**config.mk**
```make
export PLATFORM = ihp-sg13g2
export DESIGN_NAME = qk_inst_sequencer
export DESIGN_NICKNAME = d
export VERILOG_FILES = /design/src/rtl/qk_seq_pkg.sv /design/src/rtl/qk_seq_cnt.sv /design/src/rtl/qk_inst_sequencer.sv
export SDC_FILE = /design/constraint.sdc
export NUM_CORES = 1
export LEC_CHECK = 0
export ABC_AREA = 1
export BUFFER_PORTS_ARGS = -buffer_cell sg13g2_buf_2
export CAP_MARGIN = 10
export CORE_MARGIN = 20
export CORE_UTILIZATION = 48
export CTS_CLUSTER_SIZE = 4
export DETAILED_ROUTE_END_ITERATION = 12
export PLACE_DENSITY = 0.77
export RECOVER_POWER = 50
export SLEW_MARGIN = 20
export SYNTH_ARGS = -nofsm -noshare
export SYNTH_HDL_FRONTEND = slang
export SYNTH_SLANG_ARGS = --single-unit
```
**constraint.sdc**
```tcl
create_clock -name clk -period 2.1 [get_ports clk]
set_input_delay 0.21 -clock clk [delete_from_list [all_inputs] [get_ports clk]]
set_output_delay 0.21 -clock clk [all_outputs]
set_load 0.1 [all_outputs]
```
**src/rtl/qk_seq_pkg.sv**
```systemverilog
// rtl/qk_seq_pkg.sv - shared types and inst bit positions for the Q·K instruction sequencer
package qk_seq_pkg;

  typedef enum logic [3:0] {
    S_IDLE,
    S_WR_Q,
    S_WR_K,
    S_LOAD_K,
    S_LOAD_END,
    S_SETTLE,
    S_EXEC,
    S_WAIT_OF,
    S_MOVE,
    S_DONE
  } state_e;

  localparam int INST_W        = 19;
  localparam int INST_DIV      = 18;
  localparam int INST_ACC      = 17;
  localparam int INST_OFIFO_RD = 16;
  localparam int QKADD_LSB     = 12;
  localparam int PADD_LSB      = 8;
  localparam int INST_EXECUTE  = 7;
  localparam int INST_LOAD     = 6;
  localparam int INST_QMEM_RD  = 5;
  localparam int INST_QMEM_WR  = 4;
  localparam int INST_KMEM_RD  = 3;
  localparam int INST_KMEM_WR  = 2;
  localparam int INST_PMEM_RD  = 1;
  localparam int INST_PMEM_WR  = 0;

  // Counter width large enough for the longest terminal count of any state.
  function automatic int cnt_width(input int col, input int add_w,
                                   input int settle_cycles, input int of_timeout);
    int m;
    m = col;
    if ((1 << add_w) > m) m = 1 << add_w;
    if (settle_cycles > m) m = settle_cycles;
    if (of_timeout > m) m = of_timeout;
    return $clog2(m + 1);
  endfunction

endpackage

```
**src/rtl/qk_seq_cnt.sv**
```systemverilog
// rtl/qk_seq_cnt.sv - loadable up-counter with terminal-count flag, reused by every sequencer state
module qk_seq_cnt #(
  parameter int W = 8
) (
  input  logic         clk,
  input  logic         reset,
  input  logic         clr,
  input  logic         inc,
  input  logic [W-1:0] term,
  output logic [W-1:0] cnt,
  output logic         tc
);

  logic [W-1:0] cnt_q;
  logic [W-1:0] cnt_d;

  // Clear has priority so a state change always starts its count from zero.
  always_comb begin
    cnt_d = cnt_q;
    if (clr) begin
      cnt_d = '0;
    end else if (inc) begin
      cnt_d = cnt_q + W'(1);
    end
  end

  // Count register.
  always_ff @(posedge clk or negedge reset) begin
    if (!reset) begin
      cnt_q <= '0;
    end else begin
      cnt_q <= cnt_d;
    end
  end

  assign cnt = cnt_q;
  assign tc  = (cnt_q == term);

endmodule

```
**src/rtl/qk_inst_sequencer.sv**
```systemverilog
// rtl/qk_inst_sequencer.sv - generates the fullchip inst word for one complete Q·K pass
module qk_inst_sequencer
  import qk_seq_pkg::*;
#(
  parameter int col           = 8,
  parameter int add_w         = 4,
  parameter int settle_cycles = 10,
  parameter int of_timeout    = 64
) (
  input  logic              clk,
  input  logic              reset,
  input  logic              start,
  input  logic [add_w:0]    num_q,
  input  logic              in_valid,
  output logic              in_ready,
  input  logic              ofifo_valid,
  output logic [INST_W-1:0] inst,
  output logic              busy,
  output logic              done,
  output logic              err
);

  localparam int CW = cnt_width(col, add_w, settle_cycles, of_timeout);

  localparam logic [add_w:0] NQ_MAX = (add_w + 1)'(1 << add_w);
  localparam logic [CW-1:0]  COL_M1 = CW'(col - 1);
  localparam logic [CW-1:0]  COL_T  = CW'(col);
  localparam logic [CW-1:0]  SET_M1 = CW'(settle_cycles - 1);
  localparam logic [CW-1:0]  TO_M1  = CW'(of_timeout - 1);

  state_e         state_q, state_d;
  logic [add_w:0] nq_q, nq_d;
  logic           err_q, err_d;

  logic           cnt_clr;
  logic           cnt_inc;
  logic [CW-1:0]  cnt_term;
  logic [CW-1:0]  cnt_val;
  logic           cnt_tc;

  logic [CW-1:0]  nq_m1;
  logic           nq_ok;
  logic           beat;

  assign nq_m1    = CW'(nq_q) - CW'(1);
  assign nq_ok    = (num_q != '0) && (num_q <= NQ_MAX);
  assign in_ready = (state_q == S_WR_Q) || (state_q == S_WR_K);
  assign beat     = in_valid & in_ready;
  assign busy     = (state_q != S_IDLE);
  assign done     = (state_q == S_DONE);
  assign err      = err_q;

  qk_seq_cnt #(
    .W (CW)
  ) u_cnt (
    .clk   (clk),
    .reset (reset),
    .clr   (cnt_clr),
    .inc   (cnt_inc),
    .term  (cnt_term),
    .cnt   (cnt_val),
    .tc    (cnt_tc)
  );

  // State, latched Q count and sticky timeout flag.
  always_ff @(posedge clk or negedge reset) begin
    if (!reset) begin
      state_q <= S_IDLE;
      nq_q    <= '0;
      err_q   <= 1'b0;
    end else begin
      state_q <= state_d;
      nq_q    <= nq_d;
      err_q   <= err_d;
    end
  end

  // Next-state logic; the shared counter is cleared on every state change.
  always_comb begin
    state_d  = state_q;
    nq_d     = nq_q;
    err_d    = err_q;
    cnt_clr  = 1'b0;
    cnt_inc  = 1'b0;
    cnt_term = nq_m1;
    unique case (state_q)
      S_IDLE: begin
        cnt_clr = 1'b1;
        if (start && nq_ok) begin
          nq_d    = num_q;
          err_d   = 1'b0;
          state_d = S_WR_Q;
        end
      end
      S_WR_Q: begin
        cnt_term = nq_m1;
        if (beat) begin
          if (cnt_tc) begin
            cnt_clr = 1'b1;
            state_d = S_WR_K;
          end else begin
            cnt_inc = 1'b1;
          end
        end
      end
      S_WR_K: begin
        cnt_term = COL_M1;
        if (beat) begin
          if (cnt_tc) begin
            cnt_clr = 1'b1;
            state_d = S_LOAD_K;
          end else begin
            cnt_inc = 1'b1;
          end
        end
      end
      S_LOAD_K: begin
        cnt_term = COL_T;
        if (cnt_tc) begin
          cnt_clr = 1'b1;
          state_d = S_LOAD_END;
        end else begin
          cnt_inc = 1'b1;
        end
      end
      S_LOAD_END: begin
        cnt_clr = 1'b1;
        state_d = S_SETTLE;
      end
      S_SETTLE: begin
        cnt_term = SET_M1;
        if (cnt_tc) begin
          cnt_clr = 1'b1;
          state_d = S_EXEC;
        end else begin
          cnt_inc = 1'b1;
        end
      end
      S_EXEC: begin
        cnt_term = nq_m1;
        if (cnt_tc) begin
          cnt_clr = 1'b1;
          state_d = S_WAIT_OF;
        end else begin
          cnt_inc = 1'b1;
        end
      end
      S_WAIT_OF: begin
        cnt_term = TO_M1;
        if (ofifo_valid) begin
          cnt_clr = 1'b1;
          state_d = S_MOVE;
        end else if (cnt_tc) begin
          cnt_clr = 1'b1;
          err_d   = 1'b1;
          state_d = S_IDLE;
        end else begin
          cnt_inc = 1'b1;
        end
      end
      S_MOVE: begin
        cnt_term = nq_m1;
        if (cnt_tc) begin
          cnt_clr = 1'b1;
          state_d = S_DONE;
        end else begin
          cnt_inc = 1'b1;
        end
      end
      S_DONE: begin
        cnt_clr = 1'b1;
        state_d = S_IDLE;
      end
      default: begin
        cnt_clr = 1'b1;
        state_d = S_IDLE;
      end
    endcase
  end

  // Instruction decode from registered state/count; only the write strobes follow the handshake.
  always_comb begin
    inst = '0;
    unique case (state_q)
      S_WR_Q: begin
        inst[QKADD_LSB +: add_w] = cnt_val[add_w-1:0];
        inst[INST_QMEM_WR]       = beat;
      end
      S_WR_K: begin
        inst[QKADD_LSB +: add_w] = cnt_val[add_w-1:0];
        inst[INST_KMEM_WR]       = beat;
      end
      S_LOAD_K: begin
        inst[INST_LOAD]    = 1'b1;
        inst[INST_KMEM_RD] = (cnt_val != '0);
        if (cnt_val > CW'(1)) begin
          inst[QKADD_LSB +: add_w] = cnt_val[add_w-1:0] - add_w'(1);
        end
      end
      S_LOAD_END: begin
        inst[INST_LOAD] = 1'b1;
      end
      S_EXEC: begin
        inst[INST_EXECUTE]       = 1'b1;
        inst[INST_QMEM_RD]       = 1'b1;
        inst[QKADD_LSB +: add_w] = cnt_val[add_w-1:0];
      end
      S_MOVE: begin
        inst[INST_OFIFO_RD]     = 1'b1;
        inst[INST_PMEM_WR]      = 1'b1;
        inst[PADD_LSB +: add_w] = cnt_val[add_w-1:0];
      end
      default: begin
        inst = '0;
      end
    endcase
  end

endmodule

```
==> results of run 1 <==
-- worst paths after layout --
check                           start            to  slack (ns)  cells past startpoint
min reg2reg                   nq_q[3]       nq_q[3]        0.31                      2
max in group asynchronous       reset  u_cnt.cnt[3]        1.55                      2
max reg2reg                state_q[0]    state_q[2]        0.48                     13
max                        state_q[0]      inst[13]        0.46                     10
min                          num_q[3]       nq_q[3]        0.22                      3
min in group asynchronous       reset       nq_q[4]        0.27                      1
-- synth_stat cells --
master / number / share of area, %
nand2_1: 48 / 15
nor2_1: 35 / 11
inv_1: 24 / 5.5
dfrbpq_1: 17 / 35
nand3_1: 15 / 5.7
o21ai_1: 13 / 5.0
xnor2_1: 10 / 6.1
a21oi_1: 8 / 3.1
buf_1: 6 / 1.8
nand2_2: 6 / 2.8
nor2_2: 5 / 2.3
nor3_1: 5 / 1.9
nand2b_1: 3 / 1.1
inv_2: 2 / 0.61
mux2_1: 2 / 1.5
a21o_1: 1 / 0.53
a22oi_1: 1 / 0.46
nor2b_1: 1 / 0.38
nor4_1: 1 / 0.46
tielo: 1 / 0.31
-- cells by family after synthesis --
group | count (synthesis) | share of synthesized area, %
compound gates | 23 | 9.01
simple gates | 119 | 40.0
xor+xnor | 10 | 6.11
mux | 2 | 1.53
flops | 17 | 35.1
buf+inv | 32 | 7.95
other cells | 1 | 0.306
-- stage by stage --
stage	worst slack, ns	std cells	utilization (%)
2_1_floorplan	-0.0979	206	-
3_3_place_gp	0.503	232	58.4
3_5_place_dp	0.501	232	58.4
4_1_cts	0.452	240	60.4
5_1_grt	0.252	240	60.2
6_report	0.463	240	60.2
-- layout by cell type (no fill, tap or decap) --
cell      count
dfrbpq_1     17
mux2_1        2
nand2_2       6
nand2b_1      3
buf_4         5
nand2_1      48
nor2_2        5
nand3_1      15
tielo         3
a21o_1        1
inv_1        27
nor4_1        1
buf_1         8
inv_2         2
nor2_1       35
a22oi_1       1
xnor2_1      10
buf_2        24
a21oi_1       8
nor2b_1       1
nor3_1        5
o21ai_1      13
-- flip-flops by register name, indices dropped and copies added (netlist names) --
name       flops
state_q        4
u_cnt.cnt      7
nq_q           5
err            1
-- routing by layer --
metal | GRT usage, % | share of wire (%)
Metal2 | 14.9 | 53
Metal5 | 0 | 0.17
Metal3 | 8.91 | 45
Metal4 | 0.236 | 2.4
-- worst min-delay path: stages --
cell and delay [ns]:
buf_2 0.06, nor2_1 0.06, a21oi_1 0.03
-- cell type report --
| type | instances | area, sq um | share of cell area [%] |
|---|---|---|---|
| tie cells | 3 | 21.8 | 0.803 |
| inverters | 26 | 145 | 5.35 |
| repair buffers | 32 | 276 | 10.2 |
| clock inverters | 3 | 16.3 | 0.602 |
| multi-input cells | 154 | 1350 | 49.7 |
| clock buffers | 5 | 72.6 | 2.68 |
| flip-flops and latches | 17 | 833 | 30.7 |
-- report_power, final --
group          switching [mW]  internal (mW)
clock network          0.0788         0.0917
registers              0.0785          0.592
logic                   0.877          0.319
==> metrics.sh, run 1 <==
OUTCOME='completed'
GRT_FIRST_PASS_WIRELENGTH_UM=8000
CELL_BY_CELL_LISTING_OF_THE_CRITICAL_PATH='nand2_1, inv_1, nor2_1, nand2_1, nor2_1, nor2_1, inv_1, nand2_1, o21ai_1, buf_2'
SYNTH-SEQ-CELLS=17
POWER_mW=2.04
WORST_SKEW_LATE_LATENCY_NS=0.18
DETAIL_ROUTE.WL_PER_CELL_UM=19.4
CPPEAKSTAGEDELAY_NS=0.24
SYNTH_WARNINGS=1
AREA_GROWTH_PCT=14.1
FIN_WORST_HOLD_SLACK_NS=0.217
FILLERINSTANCES=294
FINALHOLDVIOLATIONS=0
DIE_WIDTH_UM=110
DRV_FANOUT=0
NUMBER_OF_ANTENNA_VIOLATIONS_AT_THE_FIRST_CHECK_IN_GLOBAL_ROUTING=0
SKEW_NS=0.00472
WORST_SETUP_PATH_END_KIND='primary output'
ANTENNADIODECOUNT=0
DRC=0
LAYOUT-DRIVE-GT1-SHARE_PCT=17.5
CTS_RESIZES=0
SYNTHESIS.INSTANCES=204
POST_SYNTH_NUM_CELL_TYPES=20
PLACEMENT_ROWS=17
ANTENNA_LEFT=0
MAX_FREQ_GHz=0.611
PEAKVDDDROP_V=0.00596
CTS.ROOT.BUFFER_CELL='buf_4'
FINALSETUPVIOLATIONS=0
INITIAL_CORE_UTIL_PCT=52.7
WORST-ENDPOINT-ARRIVAL_NS=1.43
CTS-HTREE-LEVELS=2
DIE_H_UM=110
CTS.REPORTEDPATHS.CLKPINSLEW_NS=0.04
DETAILED_PLACE.AREA_SQ_UM=2630
METAL4WIRELENGTH_UM=113
GR-TOTAL-OVERFLOW=0
MAXCAPVIOLCOUNT=0
TIGHTESTPINTRANSITION_NS=0.422
SETUP_TNS_NS=0
POSTCTSSETUPREPAIRBUFS=0
FINALWEIGHTEDCONGESTION=0.491
DRT_ITER0_MARKERS=88
VIAS_PER_CELL=5.39
NETLIST_AREA_SQ_UM=2380
TIMING.CRITICAL_PATH.FROM_TYPE='register'
DIEAREA_SQ_UM=12200
HOLD_BUFFERS=0
CLOCK_TREE.BUFFER_DEPTH=2
ROUTED-WL-METAL3_UM=2080
FINAL_PERIOD_MINUS_WORST_SETUP_SLACK_NS=1.64
DP_HPWL_UM=3960
MAXIMUM_NUMBER_OF_PINS_ON_ONE_NET_BEFORE_GLOBAL_ROUTE_REPAIR=9
FINALCRITPERIODSHARE_PCT=78.0
LAYOUT.CELL_AREA.NON_FILLER_SQ_UM=2710
CTS_BUFFERS=5
MIN_PATH_TYPE='in -> reg'
TRITONCTS='built'
FIRST_GLOBAL_VIAS=1383
WL_UM=4650
NUM_VIAS=1293
MAX_FANOUT_ON_CRITICAL_PATH=7
PLACEABLE_CORE_AREA_SQ_UM=4500
TRITONCTS_NUM_SINKS=17
GRT_OVERALL_USAGE_PCT=5.81
ROUTEDLENGTHMETAL2_UM=2450
WELL_TAP_COUNT=0
SEQ_AREA_FRAC_SYNTH_PCT=35.1
CP_DATA_REQUIRED_TIME_NS=1.89
LEAKAGE_nW=116
DRV_SLEW=0
SYN_AREA_PER_CELL_SQ_UM=11.6
IO_PINS=33
RELSLEWSLACK_PCT=83.2
FINISH.NET_COUNT=249
WORST-PATH-BUF-INV=3
CELL_WITH_THE_LARGEST_STAGE_DELAY_ON_THE_WORST_PATH='buf_2'
PATH_CLASS='reg -> out'
NUMPORTBUFFERS=29
DR.PASS1.ITERS=4
RSZ0062_AT_GRT='no'
TIMING.CRITICAL_PATH.MAX_DELAY_FAMILY='simple AND/OR/NAND/NOR gates'
POWER.DENSITY_CELL_AREA_nW_PER_UM2=751
Note: power is estimated with default switching activity, not from simulation.
==> run 2, diff against run 1 <==
PLACE_DENSITY = 0.8   (was 0.77)
clock period = 1.5 ns   (was 2.1 ns; I/O delays follow)
==> run 2 against run 1 <==
  * Hold slack got worse by 0.064 ns
  * Design area rose by 14%
  * Utilization rose by 8.4 points
  * First-iteration DRC count decreased by 17%
  * Via count increased by 14%
  * Clock power up 44%
  * Sequential power up 41%
  * Critical path depth is 3 higher
  * Power rose by 59%
  * Sequential cell count did not move
  * Register-to-register slack worse by 0.46 ns
  * Global-route usage grew 0.42 points
  * Critical endpoint is now state_q[1]
==> metrics.sh, run 2 (synthesis results as in run 1) <==
DETAIL_ROUTE.WL_PER_CELL_UM=20.0  # was 19.4 um
FINAL_PERIOD_MINUS_WORST_SETUP_SLACK_NS=1.48
ROUTEDLENGTHMETAL2_UM=2690  # was 2450 um
HOLDCRITSTARTPOINT='num_q[2]'  # was num_q[3]
METAL4WIRELENGTH_UM=290  # was 113 um
LEAKAGE_nW=107  # was 116 nW
CTS_BUFFERS=5  # unchanged
PLACEMENT_ROWS=17  # unchanged
NUMPORTBUFFERS=29  # unchanged
DRT_ITER0_MARKERS=73  # was 88
MIN_PATH_TYPE='in -> reg'  # unchanged
INITIAL_CORE_UTIL_PCT=52.7  # unchanged
FIN_WORST_HOLD_SLACK_NS=0.153  # was 0.217 ns
OUTCOME='completed'  # unchanged
MAX_REG_FLOPS=7  # unchanged
CLOCK_TREE.BUFFER_DEPTH=2  # unchanged
WL_UM=5310  # was 4650 um
DRV_FANOUT=0  # unchanged
FINALHOLDVIOLATIONS=0  # unchanged
POWER.DENSITY_CELL_AREA_nW_PER_UM2=1050  # was 751 nW/um^2
TRITONCTS='built'  # unchanged
TRITONCTS_NUM_SINKS=17  # unchanged
PLACEABLE_CORE_AREA_SQ_UM=4500  # unchanged
MAX_FREQ_GHz=0.678
DR.PASS1.ITERS=4  # unchanged
GR-TOTAL-OVERFLOW=0  # unchanged
DRV_SLEW=0  # unchanged
ANTENNA_LEFT=0  # unchanged
RELSLEWSLACK_PCT=82.9  # was 83.2%
PEAKVDDDROP_V=0.00794  # was 0.00596 V
WELL_TAP_COUNT=0  # unchanged
LAYOUT-DRIVE-GT1-SHARE_PCT=31.6  # was 17.5%
WORST-ENDPOINT-ARRIVAL_NS=1.56  # was 1.43 ns
NUMBER_OF_ANTENNA_VIOLATIONS_AT_THE_FIRST_CHECK_IN_GLOBAL_ROUTING=0  # unchanged
FINALCRITPERIODSHARE_PCT=98.4
FINISH.NET_COUNT=275  # was 249
SETUP.WORST_PATH.START='nq_q[1]'  # was state_q[0]
CTS.ROOT.BUFFER_CELL='buf_4'  # unchanged
DP_HPWL_UM=4120  # was 3960 um
MAXIMUM_NUMBER_OF_PINS_ON_ONE_NET_BEFORE_GLOBAL_ROUTE_REPAIR=9  # unchanged
GRT_FIRST_PASS_WIRELENGTH_UM=8400  # was 8000 um
FINALWEIGHTEDCONGESTION=0.501  # was 0.491
GRT_OVERALL_USAGE_PCT=6.23  # was 5.81%
FINALSETUPVIOLATIONS=0  # unchanged
DIEAREA_SQ_UM=12200  # unchanged
PATH_CLASS='reg -> reg'  # was reg -> out
TIMING.CRITICAL_PATH.FROM_TYPE='register'  # unchanged
TIGHTESTPINTRANSITION_NS=0.430  # was 0.422 ns
ANTENNADIODECOUNT=0  # unchanged
DIE_WIDTH_UM=110  # unchanged
SKEW_NS=0.00543  # was 0.00472 ns
ROUTED-WL-METAL3_UM=2330  # was 2080 um
MAXCAPVIOLCOUNT=0  # unchanged
NUM_VIAS=1472  # was 1293
MOST-COMMON-LAYOUT-CELLS='nand2_1, buf_1, buf_2'  # was nand2_1, nor2_1, inv_1
WORST_SETUP_PATH_END_KIND='register'  # was primary output
POWER_mW=3.23  # was 2.04 mW
DRC=0  # unchanged
FIRST_GLOBAL_VIAS=1399  # was 1383
CTS-HTREE-LEVELS=2  # unchanged
CP_DATA_REQUIRED_TIME_NS=1.58  # was 1.89 ns
MOSTFREQUENTLAYOUTCELL='nand2_1'  # unchanged
AREA_GROWTH_PCT=30.1  # was 14.1%
FILLERINSTANCES=241  # was 294
MAX_FANOUT_ON_CRITICAL_PATH=4  # was 7
R2R_START='nq_q[1]'  # was state_q[0]
RSZ0062_AT_GRT='yes'  # was no
DIE_H_UM=110  # unchanged
IO_PINS=33  # unchanged
WORST_SKEW_LATE_LATENCY_NS=0.19  # was 0.18 ns
VIAS_PER_CELL=5.53  # was 5.39
CTS.REPORTEDPATHS.CLKPINSLEW_NS=0.04  # about the same
-- run 2: power breakdown --
part	total, mW	switching (mW)	internal (mW)
sequential	0.943	0.102	0.841
combinational	2.04	1.40	0.648
clock	0.246	0.117	0.128
-- run 2: final cells by class --
class	count	area (sq um)	share of cell area (%)
Clock buffer	5	72.6	2.35
Multi-Input combinational cell	154	1450	47.0
Sequential cell	17	844	27.3
Clock inverter	3	16.3	0.528
Timing Repair Buffer	58	530	17.1
Tie cell	3	21.8	0.705
Inverter	26	154	4.99
-- run 2: through the flow --
| stage | std cells | util (%) | setup TNS [ns] | area [sq um] | setup slack [ns] |
|---|---|---|---|---|---|
| 6_report | 266 | 68.6 | 0 | 3090 | 0.0243 |
| 5_1_grt | 266 | 68.6 | -0.947 | 3090 | -0.104 |
| 4_1_cts | 259 | 65.2 | 0 | 2940 | 0.0303 |
| 3_5_place_dp | 247 | 62.3 | 0 | 2810 | 0.0157 |
| 3_3_place_gp | 247 | 62.3 | 0 | 2810 | 0.0921 |
| 2_1_floorplan | 206 | - | -0.0307 | 2450 | -0.0144 |
-- run 2: what timing repair did --
action,in CTS,in global routing
setup buffers,4,7
hold buffers,0,0
hold endpoints to repair,0,0
pin swaps,0,15
endpoints found under the setup margin,2,16
resized for setup,2,27
-- run 2: path summary, 6_finish.rpt --
kind / slack [ns] / depth (start not counted) / endpoint
setup / recovery: 0.02 / 13 / state_q[1]
hold / removal: 0.15 / 3 / nq_q[2]
setup reg to reg: 0.02 / 13 / state_q[1]
hold reg to reg: 0.31 / 2 / nq_q[3]
max in group asynchronous: 0.95 / 2 / nq_q[2]
min in group asynchronous: 0.26 / 1 / u_cnt.cnt[5]
-- run 2: worst max-delay path: stages, from the launching register on --
cell and delay (ns):
dfrbpq_2 0.20, nor2_2 0.08, nand3_1 0.14, nor2_2 0.11
nand2_2 0.08, xnor2_1 0.09, nand2_1 0.07, nor2_2 0.06
nand3_1 0.13, buf_2 0.12, a21oi_2 0.10, nand2_2 0.08
nor2b_1 0.06, nor2_1 0.04
-- run 2: layer usage --
| layer | track usage [%] | part of all wire (%) | vias up |
|---|---|---|---|
| Metal5 | 0 | 0 | - |
| Metal3 | 9.62 | 44 | 55 |
| Metal4 | 0 | 5.5 | 0 |
| Metal1 | - | - | 774 |
| Metal2 | 16.1 | 51 | 643 |
